`src/rtl/bram_initiator_if.sv`:
```
// Command/response stream bundle for bram_initiator.
//   cmd_*  : read/write commands, valid/ready handshake (client -> initiator)
//   rsp_*  : read responses with their address, valid/ready handshake (initiator -> client)
// Modports:
//   master : client side (drives commands, consumes responses)
//   slave  : bram_initiator side
interface bram_initiator_if #(
    parameter int unsigned ADDR_WIDTH = 10,
    parameter int unsigned DATA_WIDTH = 16
);
    logic                  cmd_valid;
    logic                  cmd_ready;
    logic                  cmd_write;
    logic [ADDR_WIDTH-1:0] cmd_addr;
    logic [DATA_WIDTH-1:0] cmd_wdata;

    logic                  rsp_valid;
    logic                  rsp_ready;
    logic [ADDR_WIDTH-1:0] rsp_addr;
    logic [DATA_WIDTH-1:0] rsp_data;

    modport master (
        output cmd_valid, cmd_write, cmd_addr, cmd_wdata, rsp_ready,
        input  cmd_ready, rsp_valid, rsp_addr, rsp_data
    );

    modport slave (
        input  cmd_valid, cmd_write, cmd_addr, cmd_wdata, rsp_ready,
        output cmd_ready, rsp_valid, rsp_addr, rsp_data
    );
endinterface

```
`src/rtl/bram_initiator.sv`:
```
// Initiator for the single-port capture BRAM (xilinx_bram).
// Accepts read/write commands on a valid/ready stream, issues them to the BRAM one per cycle in
// accept order, and returns read data tagged with its address through a first-word-fall-through
// response FIFO. A credit rule (reads in flight + queued responses < RSP_DEPTH) keeps the FIFO
// from ever overflowing.
//
// Ports:
//   clk, rst         : clock, synchronous active-high reset
//   stream (slave)   : cmd_* command stream in, rsp_* response stream out
//   bram_write_en, bram_read_en, bram_addr, bram_write_data : to xilinx_bram
//   bram_read_data, bram_valid                              : from xilinx_bram
//   busy             : reads in flight, responses queued, or clear running
//   err_unexpected   : sticky, bram_valid arrived with no read in flight
//
// Configuration macro BRAM_INITIATOR_CLEAR_EN: when defined, every reset is followed by an INIT
// pass writing zero to all 2^ADDR_WIDTH addresses before commands are accepted.
module bram_initiator #(
    parameter int unsigned ADDR_WIDTH = 10,
    parameter int unsigned DATA_WIDTH = 16,
    parameter int unsigned RSP_DEPTH  = 4
) (
    input  logic                  clk,
    input  logic                  rst,
    bram_initiator_if.slave       stream,
    output logic                  bram_write_en,
    output logic                  bram_read_en,
    output logic [ADDR_WIDTH-1:0] bram_addr,
    output logic [DATA_WIDTH-1:0] bram_write_data,
    input  logic [DATA_WIDTH-1:0] bram_read_data,
    input  logic                  bram_valid,
    output logic                  busy,
    output logic                  err_unexpected
);

    localparam int unsigned PtrW = $clog2(RSP_DEPTH);
    localparam int unsigned CntW = (PtrW + 1 < 3) ? 3 : PtrW + 1;

    typedef enum logic [0:0] {StInit, StRun} state_e;

`ifdef BRAM_INITIATOR_CLEAR_EN
    localparam state_e ResetState = StInit;
`else
    localparam state_e ResetState = StRun;
`endif

    state_e                state_q, state_d;
    logic [ADDR_WIDTH-1:0] init_addr_q, init_addr_d;

    logic [CntW-1:0]       inflight_q, inflight_d;
    logic [CntW-1:0]       rsp_cnt_q, rsp_cnt_d;
    logic [CntW:0]         credit_used;

    // Tag FIFO holds the addresses of reads issued but not yet returned.
    logic [ADDR_WIDTH-1:0] tag_mem [RSP_DEPTH];
    logic [PtrW-1:0]       tag_wr_q, tag_rd_q;

    logic [ADDR_WIDTH-1:0] rsp_addr_mem [RSP_DEPTH];
    logic [DATA_WIDTH-1:0] rsp_data_mem [RSP_DEPTH];
    logic [PtrW-1:0]       rsp_wr_q, rsp_rd_q;

    logic                  we_q, re_q;
    logic [ADDR_WIDTH-1:0] addr_q;
    logic [DATA_WIDTH-1:0] wdata_q;
    logic                  err_q;

    logic accept, rd_accept, rsp_push, rsp_pop;

    // Reads and writes share one credit pool; ready never looks at cmd_valid or cmd_write.
    assign credit_used      = {1'b0, inflight_q} + {1'b0, rsp_cnt_q};
    assign stream.cmd_ready = (state_q == StRun) && (credit_used < (CntW + 1)'(RSP_DEPTH));

    assign accept    = stream.cmd_valid && stream.cmd_ready;
    assign rd_accept = accept && !stream.cmd_write;
    assign rsp_push  = bram_valid && (inflight_q != '0);
    assign rsp_pop   = stream.rsp_valid && stream.rsp_ready;

    assign stream.rsp_valid = (rsp_cnt_q != '0);
    assign stream.rsp_addr  = rsp_addr_mem[rsp_rd_q];
    assign stream.rsp_data  = rsp_data_mem[rsp_rd_q];

    // During INIT the clear sweep drives the BRAM directly from the address counter.
    assign bram_write_en   = (state_q == StInit) || we_q;
    assign bram_read_en    = re_q;
    assign bram_addr       = (state_q == StInit) ? init_addr_q : addr_q;
    assign bram_write_data = (state_q == StInit) ? '0 : wdata_q;

    assign busy           = (inflight_q != '0) || (rsp_cnt_q != '0) || (state_q == StInit);
    assign err_unexpected = err_q;

    always_comb begin
        state_d     = state_q;
        init_addr_d = init_addr_q;
        if (state_q == StInit) begin
            init_addr_d = init_addr_q + 1'b1;
            if (init_addr_q == '1) begin
                state_d = StRun;
            end
        end
    end

    always_comb begin
        inflight_d = inflight_q;
        unique case ({rd_accept, rsp_push})
            2'b10:   inflight_d = inflight_q + 1'b1;
            2'b01:   inflight_d = inflight_q - 1'b1;
            default: inflight_d = inflight_q;
        endcase
    end

    always_comb begin
        rsp_cnt_d = rsp_cnt_q;
        unique case ({rsp_push, rsp_pop})
            2'b10:   rsp_cnt_d = rsp_cnt_q + 1'b1;
            2'b01:   rsp_cnt_d = rsp_cnt_q - 1'b1;
            default: rsp_cnt_d = rsp_cnt_q;
        endcase
    end

    always_ff @(posedge clk) begin
        if (rst) begin
            state_q     <= ResetState;
            init_addr_q <= '0;
            inflight_q  <= '0;
            rsp_cnt_q   <= '0;
            tag_wr_q    <= '0;
            tag_rd_q    <= '0;
            rsp_wr_q    <= '0;
            rsp_rd_q    <= '0;
            we_q        <= 1'b0;
            re_q        <= 1'b0;
            addr_q      <= '0;
            wdata_q     <= '0;
            err_q       <= 1'b0;
        end else begin
            state_q     <= state_d;
            init_addr_q <= init_addr_d;
            inflight_q  <= inflight_d;
            rsp_cnt_q   <= rsp_cnt_d;
            we_q        <= accept && stream.cmd_write;
            re_q        <= rd_accept;
            if (accept) begin
                addr_q  <= stream.cmd_addr;
                wdata_q <= stream.cmd_wdata;
            end
            if (rd_accept) begin
                tag_wr_q <= tag_wr_q + 1'b1;
            end
            if (rsp_push) begin
                tag_rd_q <= tag_rd_q + 1'b1;
                rsp_wr_q <= rsp_wr_q + 1'b1;
            end
            if (rsp_pop) begin
                rsp_rd_q <= rsp_rd_q + 1'b1;
            end
            // Data returned with nothing outstanding is dropped, only flagged.
            if (bram_valid && (inflight_q == '0)) begin
                err_q <= 1'b1;
            end
        end
    end

    // Storage arrays carry no reset; pointers and counts define their contents.
    always_ff @(posedge clk) begin
        if (rd_accept) begin
            tag_mem[tag_wr_q] <= stream.cmd_addr;
        end
        if (rsp_push) begin
            rsp_addr_mem[rsp_wr_q] <= tag_mem[tag_rd_q];
            rsp_data_mem[rsp_wr_q] <= bram_read_data;
        end
    end

    always_ff @(posedge clk) begin
        if (!rst) begin
            rsp_fifo_no_overflow: assert (!(rsp_push && (rsp_cnt_q == CntW'(RSP_DEPTH))));
        end
    end

endmodule

```
`src/flat_wrapper.sv`:
```
// flat-port wrapper written by rule: the top's interface ports become plain ports
module bram_initiator_flat 
#(
    parameter int unsigned ADDR_WIDTH = 10,
    parameter int unsigned DATA_WIDTH = 16,
    parameter int unsigned RSP_DEPTH  = 4
)
  (clk, rst, bram_write_en, bram_read_en, bram_addr, bram_write_data, bram_read_data, bram_valid, busy, err_unexpected, stream_cmd_valid, stream_cmd_write, stream_cmd_addr, stream_cmd_wdata, stream_rsp_ready, stream_cmd_ready, stream_rsp_valid, stream_rsp_addr, stream_rsp_data);
  bram_initiator_if #(.ADDR_WIDTH(ADDR_WIDTH), .DATA_WIDTH(DATA_WIDTH)) stream_i ();
  input  logic clk;
  input  logic rst;
  output logic bram_write_en;
  output logic bram_read_en;
  output logic [ADDR_WIDTH-1:0] bram_addr;
  output logic [DATA_WIDTH-1:0] bram_write_data;
  input  logic [DATA_WIDTH-1:0] bram_read_data;
  input  logic bram_valid;
  output logic busy;
  output logic err_unexpected;
  input wire logic [$bits(stream_i.cmd_valid)-1:0] stream_cmd_valid;
  input wire logic [$bits(stream_i.cmd_write)-1:0] stream_cmd_write;
  input wire logic [$bits(stream_i.cmd_addr)-1:0] stream_cmd_addr;
  input wire logic [$bits(stream_i.cmd_wdata)-1:0] stream_cmd_wdata;
  input wire logic [$bits(stream_i.rsp_ready)-1:0] stream_rsp_ready;
  output wire logic [$bits(stream_i.cmd_ready)-1:0] stream_cmd_ready;
  output wire logic [$bits(stream_i.rsp_valid)-1:0] stream_rsp_valid;
  output wire logic [$bits(stream_i.rsp_addr)-1:0] stream_rsp_addr;
  output wire logic [$bits(stream_i.rsp_data)-1:0] stream_rsp_data;
  assign stream_i.cmd_valid = stream_cmd_valid;
  assign stream_i.cmd_write = stream_cmd_write;
  assign stream_i.cmd_addr = stream_cmd_addr;
  assign stream_i.cmd_wdata = stream_cmd_wdata;
  assign stream_i.rsp_ready = stream_rsp_ready;
  assign stream_cmd_ready = stream_i.cmd_ready;
  assign stream_rsp_valid = stream_i.rsp_valid;
  assign stream_rsp_addr = stream_i.rsp_addr;
  assign stream_rsp_data = stream_i.rsp_data;
  bram_initiator #(.ADDR_WIDTH(ADDR_WIDTH), .DATA_WIDTH(DATA_WIDTH), .RSP_DEPTH(RSP_DEPTH)) u_core (.clk(clk), .rst(rst), .stream(stream_i), .bram_write_en(bram_write_en), .bram_read_en(bram_read_en), .bram_addr(bram_addr), .bram_write_data(bram_write_data), .bram_read_data(bram_read_data), .bram_valid(bram_valid), .busy(busy), .err_unexpected(err_unexpected));
endmodule
```
`config.mk`:
```
export PLATFORM = asap7
export DESIGN_NAME = bram_initiator_flat
export DESIGN_NICKNAME = d
export VERILOG_FILES = /design/src/rtl/bram_initiator_if.sv /design/src/rtl/bram_initiator.sv /design/src/flat_wrapper.sv
export SDC_FILE = /design/constraint.sdc
export NUM_CORES = 1
export LEC_CHECK = 0
export BUFFER_PORTS_ARGS = -buffer_cell BUFx2_ASAP7_75t_R
export CORE_AREA = 1 1 16.8 17
export CORNER = TC
export DETAILED_ROUTE_END_ITERATION = 12
export DIE_AREA = 0 0 17.8 18
export GPL_TIMING_DRIVEN = 1
export PLACE_DENSITY = 0.78
export SLEW_MARGIN = 20
export SYNTH_ARGS = -nofsm -noshare
export SYNTH_HDL_FRONTEND = slang
export SYNTH_SLANG_ARGS = --single-unit
export TNS_END_PERCENT = 30
```
`constraint.sdc`:
```
# times in ps, capacitances in fF
create_clock -name clk -period 260 [get_ports clk]
set_clock_uncertainty 20 [all_clocks]
set_input_delay 26 -clock clk [delete_from_list [all_inputs] [get_ports clk]]
set_output_delay 26 -clock clk [all_outputs]
set_load 0.5 [all_outputs]
```
==> results.md, run 1 <==
- Status: finished, violations left
- Failing checks: negative setup slack
- Netlist Area Pre-Place: 133 µm²
- Flops & latches, synth: 202
- CTS max path bufs: 3
- Highest metal layer with signal wires: M5
- PnR Total Power: 3.61 mW
- P_leak: 188 nW
- Worst hold slack: 5.07 ps
- Setup WS post-layout: -92.6 ps
- # clock sinks: 202
- Initial Util: 53.8%
- Syn_nets: 1083
- RD Place Congestion: 0.539
- PortBufs: 105
- Worst path slowest cell: DFFHQNx3
- H-tree depth: 1
- CP Class: reg -> out
- Final wirelength: 2.99 mm
- Crit-path cells: BUFx6f -> BUFx24 -> NAND2x2 -> OA211x2 -> AO21x1 -> BUFx3
- F_max: 2.84 GHz
- Drt initial violations: 166
- Peak VDD IR: 9.71 mV
- Startpoint types: flop
- Core area: 247 µm²
- Crit-path max FO: 6
- Largest net degree at the start of global routing: 32
- Full die area: 320 µm²
- Cells after synthesis: 1035
- Number of max-cap violations: 0
- Crit path required time: 214 ps
- Nets: 1432
- Total GRT Usage: 10.7%
- Slew @ Worst Pin: 82.2 ps
- DRC Markers: 0
- Unrepaired setup endpoints after global routing: true
- Routed length on M3: 1.53 mm
- WP data arrival: 307 ps
- R2R depth: 8
- Post-synth top flop: DFFHQNx1
- Grt ovf: 0
- DR WL/cell: 1.97 µm
- Crit path buffers/inverters: 3
- Die Y: 18 µm
- Vias in the first global route: 9641
- Area contributors post-synth: DFFHQNx1, NAND2x1, AO21x1, OA21x2, NOR2x1
- Crit end category: primary output
- HPWL after detailed placement: 1.56 mm
- Most instantiated cells after synthesis: DFFHQNx1, NAND2x1, AO21x1
- Synth top area share: 44.3%
- Clock transition at the registers of the reported paths: 16 ps
- Async SR Flop Fraction: 0%
- Placed insts: 1241
- M2 WL: 1.07 mm
- Final Hold Viols: 0
- First-pass GRT wire length: 4.63 mm
- Final Critical Period: 353 ps
- Setup Viol. Count Final: 239
- Slew Viols, Final: 0
- Die width: 17.8 µm
- Area delta synth->final: 33.2%
- Vias per std cell: 6.78
- Distinct cells, synth: 32
- Cell Rows: 58
- Largest delay share family, worst path: buffers and inverters
- WP depth: 6
- Num CTS Buffers: 24
- Seq/Total Area, Yosys: 44.3%
- Worst min-delay path class: in -> reg
- Clock Tree Root: BUFx4
- Layout Cells excl Fill: 1516
- Max-slew headroom: 74.3%
- Max stage delay on crit path: 67 ps
- Syn Area/Cell: 0.128 µm²
- Hold Path Depth: 6
- # IOs: 106
- Antenna Violating Nets Remaining: 0
- Synthesis Warnings: 1
- Final Cycle Share: 136%
- M4 wire length: 287 µm
- Via count: 10273
- Synth area leader: DFFHQNx1
- Most frequent cell after synthesis: DFFHQNx1
- First-pass iteration count of the detailed router: 4
- CTS tree: built
- Power density over cell area: 20400 nW/µm²
- Fillers: 1096
- Share of cells above drive strength 1: 52.4%
- Clock Latency Late Sink: 96 ps
- Diodes inserted: 0
[power by group]
part           switching, mW  internal (mW)  total, mW
combinational          0.523          0.841       1.36
sequential             0.166           1.34       1.50
clock                  0.323          0.419      0.742
total                   1.01           2.60       3.61
[cell families after synthesis]
logic type / synth area share [%]
AOI/OAI and AO/OA: 23.5
DFF: 44.3
buffers and inverters: 7.63
and+or+nand+nor: 23.0
xor gates and xnor gates: 1.57
[layer usage]
metal	GRT usage (%)	vias up
M6	0	0
M4	2.48	107
M2	23.8	5470
M7	0	-
M1	-	4092
M5	2.17	0
M3	23.3	604
[path summary, 6_finish.rpt]
check | from | to | slack [ps]
hold / removal | bram_read_data[7] | u_core.rsp_data_mem[1][7] | 5
setup / recovery | flop | stream_rsp_addr[9] | -93
hold reg to reg | u_core.rsp_data_mem[0][7] | u_core.rsp_data_mem[0][7] | 46
setup reg to reg | u_core.inflight_q[0] | u_core.rsp_data_mem[3][0] | -46
[per-stage QoR]
step | setup TNS [ps] | util [%] | setup slack (ps) | area, µm²
4_1_cts | -6689 | 70.2 | -94.4 | 173
5_1_grt | -10686 | 71.7 | -107 | 177
6_report | -8782 | 71.7 | -92.6 | 177
3_3_place_gp | -2392 | 58.9 | -25.2 | 145
2_1_floorplan | -1954 | - | -26.6 | 134
3_5_place_dp | -3136 | 58.9 | -32.2 | 145
[flip-flops by register name, indices dropped and copies added, names as in the netlist, 3 cells and up, named ones only]
register / count
u_core.init_addr_q: 10
u_core.rsp_cnt_q: 3
u_core.tag_mem: 40
u_core.rsp_addr_mem: 40
u_core.rsp_data_mem: 64
u_core.inflight_q: 3
u_core.wdata_q: 16
u_core.addr_q: 10
[cells in the final DEF (no fill, tap or decap), types with 2 or more instances in the layout]
cell type and n:
BUFx2 256, DFFHQNx1 199, AO21x1 135, NAND2x1 124, OA21x2 106, INVx1 96
BUFx3 83, NOR2x1 70, OA211x2 65, BUFx6f 40, NAND2x2 36, AND2x2 31
BUFx8 22, NOR2x2 17, AND3x1 13, OR2x2 13, BUFx12f 13, BUFx4f 11
XNOR2x2 9, OR3x1 8, OR4x1 7, XOR2x2 4, OR5x1 4, BUFx16f 4
NAND3x2 3, OR3x2 3, AND3x4 3, OAI21x1 3, AND4x1 3, BUFx4 3
BUFx10 3, DFFHQNx2 2
[worst register-to-register path: cells and delay by family (launching register included)]
| family | cells | stage delay [ps] |
|---|---|---|
| AOI/OAI and AO/OA | 1 | 23 |
| DFF | 1 | 65 |
| and+or+nand+nor | 4 | 97 |
| buffers and inverters | 3 | 86 |
[final cells by class]
cell class              count  area, µm²  area share (%)
clock buffers              42       6.01            3.39
inverters                  98       4.34            2.45
multi-input cells         664       67.4            38.1
flip-flops and latches    202       59.0            33.3
well taps                 116       3.38            1.91
repair buffers            394       36.9            20.9
[timing repair]
action | CTS | global route
cloned | 19 | 7
hold endpoints to repair | 162 | 0
setup endpoints to repair | 235 | 240
setup buffers | 12 | 9
gates resized for setup | 123 | 56
pin swaps | 34 | 12
hold buffers | 187 | 0
Power figures use the tool's default switching activity.
==> run 2, diff against run 1 <==
--- a/config.mk
+++ b/config.mk
@@ -6,12 +6,12 @@
 export NUM_CORES = 1
 export LEC_CHECK = 0
 export BUFFER_PORTS_ARGS = -buffer_cell BUFx2_ASAP7_75t_R
-export CORE_AREA = 1 1 16.8 17
+export CORE_AREA = 1 1 19.4 19.6
 export CORNER = TC
 export DETAILED_ROUTE_END_ITERATION = 12
-export DIE_AREA = 0 0 17.8 18
+export DIE_AREA = 0 0 20.4 20.6
 export GPL_TIMING_DRIVEN = 1
-export PLACE_DENSITY = 0.78
+export PLACE_DENSITY = 0.61
 export SLEW_MARGIN = 20
 export SYNTH_ARGS = -nofsm -noshare
 export SYNTH_HDL_FRONTEND = slang
==> results.md, run 2 (synthesis gave the netlist of run 1 again) <==
- First-pass iteration count of the detailed router: 4 (unchanged)
- WP data arrival: 309 ps (+3 ps)
- Die Y: 20.6 µm (+14%)
- Failing checks: negative setup slack
- Max-slew headroom: 69.0% (-5.4 points)
- Most frequent cells in the layout: BUFx2, DFFHQNx1, AO21x1
- Peak VDD IR: 5.13 mV (-47%)
- Final Cycle Share: 137% (+1.1 points)
- Share of cells above drive strength 1: 53.2% (+0.73 points)
- First-pass GRT wire length: 4.53 mm (-2.1%)
- Crit path required time: 214 ps (about the same)
- Global routing's busiest layer: M2
- Post-layout util: 53.3% (-18 points)
- Worst hold slack: 3.28 ps (-1.79 ps)
- M4 usage: 2.65% (+0.18 points)
- Final Hold Viols: 0 (unchanged)
- Unrepaired setup endpoints after global routing: true
- Total GRT Usage: 8.07% (-2.6 points)
- Hold Path Depth: 7 (+1)
- Largest Register: u_core.rsp_data_mem
- HPWL after detailed placement: 1.66 mm (+6.2%)
- M2 Usage GRT: 18.3% (-5.5 points)
- Num CTS Buffers: 26 (+8.3%)
- Core area: 337 µm² (+37%)
- PortBufs: 105 (unchanged)
- Antenna Violating Nets Remaining: 0 (unchanged)
- DRC Markers: 0 (unchanged)
- Area delta synth->final: 35.2%
- CTS max path bufs: 3 (unchanged)
- Layout Cells excl Fill: 1560 (+2.9%)
- Crit-path max FO: 6 (unchanged)
- # clock sinks: 202 (unchanged)
- Crit end category: primary output
- R2R depth: 9 (+1)
- Hold-critical path endpoint: u_core.inflight_q[2]
- CTS tree: built
- Placed insts: 1268 (+2.2%)
- Die width: 20.4 µm (+15%)
- Via count: 10046 (-2.2%)
- Final Critical Period: 355 ps (+2.79 ps)
- Startpoint types: flop
- Status: finished, violations left
- Diodes inserted: 0 (unchanged)
- Post-route cell area: 180 µm² (+1.5%)
- DP Worst Slack: -26.9 ps (+5.31 ps)
- Largest registers: u_core.rsp_data_mem (64), u_core.rsp_addr_mem (40), u_core.tag_mem (40)
- M3 GRT Util: 16.8% (-6.5 points)
- DR WL/cell: 1.87 µm (-5.3%)
- Setup slack, reg-to-reg: -53 ps (-7 ps)
- Clock transition at the registers of the reported paths: 15 ps (about the same)
- Max reg flops: 64 (unchanged)
- Initial Util: 39.4% (-14 points)
- PnR Total Power: 3.61 mW (+0.15%)
- Worst R2R Start: u_core.inflight_q[1]
- Drt initial violations: 161 (-3.0%)
- Grt ovf: 0 (unchanged)
- RR Endpoint: u_core.rsp_addr_mem[3][2]
- Number of max-cap violations: 0 (unchanged)
- P_leak: 191 nW (+1.5%)
- Clock Latency Late Sink: 96 ps (about the same)
- H-tree depth: 1 (unchanged)
- Worst min-delay path class: in -> reg
- Power density over cell area: 20100 nW/µm² (-1.3%)
- Slew @ Worst Pin: 99.3 ps (+17.1 ps)
- F_max: 2.81 GHz (-0.78%)
- # IOs: 106 (unchanged)
- Cell Rows: 68 (+17%)
- Commonest non-fill, non-tap cell in the layout: BUFx2
- Setup WS post-layout: -95.4 ps (-2.79 ps)
- Vias in the first global route: 9382 (-2.7%)
- Fillers: 1619 (+48%)
- Full die area: 420 µm² (+31%)
- Final wirelength: 2.92 mm (-2.5%)
- Setup Viol. Count Final: 239 (unchanged)
- CP Class: reg -> out
- Min-delay src: rst
- Largest net degree at the start of global routing: 41 (+28%)
- Setup TNS Final: -8542 ps (+240 ps)
- Vias per std cell: 6.44 (-5.0%)
- Slew Viols, Final: 0 (unchanged)
- Clock Tree Root: BUFx4
- Nets: 1453 (+1.5%)
- Placed Area: 146 µm² (+0.70%)
- RD Place Congestion: 0.547 (+1.4%)
-- run 2: changes by cell type in the layout (fill, tap and decap cells not counted), sizes merged --
cell | before | now
BUF | 436 | 459
INV | 98 | 99
-- run 2: worst max-delay path, stage by stage (launching register included) --
cell and delay (ps):
DFFHQNx3 73, BUFx6f 29, BUFx4 36, NOR2x1 11, AO21x1 17, AO21x1 23
BUFx2 20
-- run 2: timing repair --
action / in CTS / in global routing
pin swaps: 31 / 15
resized for setup: 121 / 50
hold buffers: 191 / 6
endpoints found under the hold margin: 151 / 12
gates cloned: 17 / 8
setup endpoints to repair: 236 / 240
setup buffers: 18 / 7
-- run 2: report_power, final --
part | internal [mW] | switching (mW)
Combinational | 0.820 | 0.518
Sequential | 1.34 | 0.157
Clock | 0.449 | 0.333
Total | 2.61 | 1.01
-- run 2: how the worst max path moves through the flow --
| stage | start | to | slack (ps) | depth (start not counted) |
|---|---|---|---|---|
| 6_report | flop | stream_rsp_addr[6] | -95 | 6 |
| 5_1_grt | flop | stream_rsp_addr[6] | -106 | 6 |
| 4_1_cts | flop | stream_rsp_addr[3] | -99 | 6 |
| 3_5_place_dp | u_core.inflight_q[1] | u_core.tag_mem[1][4] | -27 | 6 |
| 3_3_place_gp | u_core.inflight_q[1] | u_core.tag_mem[1][1] | -25 | 6 |
| 2_1_floorplan | u_core.inflight_q[2] | u_core.addr_q[6] | -27 | 6 |
-- run 2: layer usage --
layer  wire [µm]  part of all wire [%]
M2          1150                    39
M3          1450                    50
M4           244                   8.4
M5            71                   2.4
M6             0                     0
M7             0                     0
-- run 2: area by class of cell --
type	count	area (µm²)	share of cell area, %
Multi-Input combinational cell	664	67.4	37.5
Tap cell	136	3.97	2.21
Clock inverter	1	0.0729	0.0406
Timing Repair Buffer	413	38.5	21.4
Sequential cell	202	59.0	32.8
Clock buffer	46	6.42	3.57
Inverter	98	4.34	2.42
==> run 3, diff against run 2 <==
--- a/config.mk
+++ b/config.mk
@@ -5,14 +5,15 @@
 export SDC_FILE = /design/constraint.sdc
 export NUM_CORES = 1
 export LEC_CHECK = 0
+export ABC_AREA = 1
 export BUFFER_PORTS_ARGS = -buffer_cell BUFx2_ASAP7_75t_R
-export CORE_AREA = 1 1 19.4 19.6
+export CORE_AREA = 1 1 19.5 19.7
 export CORNER = TC
 export DETAILED_ROUTE_END_ITERATION = 12
-export DIE_AREA = 0 0 20.4 20.6
+export DIE_AREA = 0 0 20.5 20.7
 export GPL_TIMING_DRIVEN = 1
 export PLACE_DENSITY = 0.61
-export SLEW_MARGIN = 20
+export SLEW_MARGIN = 0
 export SYNTH_ARGS = -nofsm -noshare
 export SYNTH_HDL_FRONTEND = slang
 export SYNTH_SLANG_ARGS = --single-unit
==> results.md, run 3 <==
- Status: finished, violations left
- Failing checks: negative setup slack
- DR WL/cell: 1.90 µm (+1.5%)
- Most used cell, CP: AO21x1
- Async SR Flop Fraction: 0% (unchanged)
- Seq/Total Area, Yosys: 43.8% (-0.49 points)
- Slew Viols, Final: 0 (unchanged)
- Diodes inserted: 0 (unchanged)
- CTS tree: built
- F_max: 2.88 GHz (+2.2%)
- RD Place Congestion: 0.536 (-2.1%)
- Worst path slowest cell: DFFHQNx2
- Slew @ Worst Pin: 88.6 ps (-10.7 ps)
- Post-synth top flop: DFFHQNx1
- Syn Area/Cell: 0.128 µm² (-0.33%)
- Num CTS Buffers: 25 (-3.8%)
- Setup WS post-layout: -87.6 ps (+7.82 ps)
- PortBufs: 105 (unchanged)
- Peak VDD IR: 7.37 mV (+44%)
- Antenna Violating Nets Remaining: 0 (unchanged)
- Crit end category: primary output
- Via count: 10185 (+1.4%)
- # IOs: 106 (unchanged)
- Crit path buffers/inverters: 3 (unchanged)
- CP Class: reg -> out
- First-pass GRT wire length: 4.64 mm (+2.4%)
- WP data arrival: 302 ps (-8 ps)
- Setup TNS Final: -8838 ps (-296 ps)
- Full die area: 424 µm² (+0.98%)
- Max stage delay on crit path: 73 ps (about the same)
- Most instantiated cells after synthesis: AO21x1, DFFHQNx1, NAND2x1
- Largest registers: u_core.rsp_data_mem (64), u_core.rsp_addr_mem (40), u_core.tag_mem (40)
- Grt ovf: 0 (unchanged)
- Final Critical Period: 348 ps (-7.82 ps)
- Most frequent cells in the layout: BUFx2, AO21x1, DFFHQNx1
- Cell Rows: 68 (unchanged)
- Number of max-cap violations: 0 (unchanged)
- Final wirelength: 2.98 mm (+2.1%)
- Area of the multi-input gates: 66.4 µm² (-1.6%)
- DRC Markers: 0 (unchanged)
- First-pass iteration count of the detailed router: 4 (unchanged)
- Synthesis Warnings: 1 (unchanged)
- Clock Tree Root: BUFx4
- Vias per std cell: 6.49 (+0.80%)
- Total GRT Usage: 8.29% (+0.22 points)
- Register Area: 58.9 µm² (about the same)
- Worst min-delay path class: in -> reg
- Largest Register: u_core.rsp_data_mem
- Distinct cells, synth: 30 (-6.3%)
- Unrepaired setup endpoints after global routing: true
- Final Hold Viols: 0 (unchanged)
- Flops & latches, synth: 202 (unchanged)
- Area delta synth->final: 32.3%
- Cells after synthesis: 1050 (+1.4%)
- Power density over cell area: 23600 nW/µm² (+17%)
- Startpoint types: flop
- Crit-path max FO: 8 (+2)
- Crit path required time: 214 ps (about the same)
- Clock Latency Late Sink: 94 ps (-2 ps)
- Synth area leader: DFFHQNx1
- Core area: 339 µm² (+0.59%)
- Most frequent cell after synthesis: AO21x1
- P_leak: 179 nW (-6.1%)
- Fillers: 1745 (+7.8%)
- Drt initial violations: 142 (-12%)
- Netlist Area Pre-Place: 134 µm² (+1.1%)
- Die Y: 20.7 µm (+0.49%)
- Placed insts: 1295 (+2.1%)
- Share of cells above drive strength 1: 43.5% (-9.7 points)
- # clock sinks: 202 (unchanged)
- Setup Viol. Count Final: 241 (+0.84%)
- Synth top area share: 43.8% (-0.49 points)
- Final Cycle Share: 134% (-3.0 points)
- Syn_nets: 1098 (+1.4%)
- HPWL after detailed placement: 1.77 mm (+6.5%)
- Vias in the first global route: 9722 (+3.6%)
- Clock transition at the registers of the reported paths: 15 ps (about the same)
- Largest net degree at the start of global routing: 35 (-15%)
- Layout Cells excl Fill: 1569 (+0.58%)
- Area contributors post-synth: DFFHQNx1, AO21x1, NAND2x1, OA21x2, NOR2x1
- Initial Util: 39.6% (+0.21 points)
- Nets: 1470 (+1.2%)
- Max-slew headroom: 72.3% (+3.4 points)
- Max reg flops: 64 (unchanged)
- H-tree depth: 1 (unchanged)
- Commonest non-fill, non-tap cell in the layout: BUFx2
- Largest delay share family, worst path: flip-flops
- Crit-path cells: INVx3 -> BUFx3 -> AO21x1 -> AO21x1 -> NAND2x1 -> BUFx2
- CTS max path bufs: 3 (unchanged)
- Die width: 20.5 µm (+0.49%)
-- run 3: cell count changes in the layout (fill, tap and decap cells not counted), moves of 23 or more --
cell     before  now
AO21x1      135  216
OAI21x1       3   60
OA211x2      65   16
BUFx3        70  110
OA21x2      106   79
BUFx2       286  260
NAND2x2      38   15
-- run 3: cells by family after synthesis --
family	Yosys count	share of synthesized area [%]
AO/OA/AOI/OAI	392	28.6
AND/OR/NAND/NOR	283	19.1
flip-flops	202	43.8
buffers and inverters	173	8.39
-- run 3: repair_timing --
action | 4_1_cts | 5_1_grt
gates cloned | 13 | 6
setup buffers | 16 | 8
hold buffers | 188 | 6
endpoints found under the hold margin | 153 | 6
setup endpoints to repair | 236 | 247
resized for setup | 130 | 42
pin swaps | 27 | 19
-- run 3: final timing paths --
path              depth (start not counted)  slack (ps)                  from                         end
hold reg to reg                           3          43  u_core.tag_mem[3][8]        u_core.tag_mem[3][8]
setup / recovery                          6         -88                  flop          stream_rsp_data[7]
hold / removal                            6           5    stream_cmd_addr[0]        u_core.tag_mem[0][0]
setup reg to reg                          9         -49  u_core.inflight_q[1]  u_core.rsp_data_mem[1][10]
-- run 3: tightest hold or removal path, cell delays in order --
cell and delay (ps):
BUFx2 15, BUFx2 17, BUFx2 17, BUFx2 17
BUFx2 18, OA21x2 23
-- run 3: layout make-up --
cell class | count | area share, %
Timing Repair Buffer | 413 | 21.5
Multi-Input combinational cell | 675 | 37.3
Sequential cell | 202 | 33.2
Clock buffer | 38 | 3.02
Inverter | 105 | 2.74
Tap cell | 136 | 2.23
-- run 3: report_power, final --
part           total [mW]  switching (mW)  internal [mW]  leakage [nW]
Clock               0.690           0.314          0.376          6.94
Sequential           1.68           0.200           1.48          45.2
Combinational        1.83           0.782           1.05           127
-- run 3: metal layers --
metal | up-vias | global-route usage (%) | wire, µm | share of wire (%)
M6 | 0 | 0 | 0 | 0
M5 | 0 | 1.50 | 74 | 2.5
M4 | 74 | 2.26 | 219 | 7.4
M3 | 393 | 17.7 | 1510 | 51
M7 | - | 0 | 0 | 0
M1 | 4174 | - | - | -
M2 | 5544 | 18.6 | 1180 | 40
-- run 3: per-stage QoR --
step	hold WS [ps]	total power, mW	util [%]	worst slack, ps	instance area [µm²]
4_1_cts	0.0859	4.16	51.3	-86.1	174
2_1_floorplan	8.57	2.90	-	-43.8	135
3_5_place_dp	35.0	3.28	43.4	-33.9	147
6_report	5.42	4.20	52.4	-87.6	178
3_3_place_gp	34.8	3.27	43.4	-31.4	147
5_1_grt	0.228	4.35	52.4	-100	178
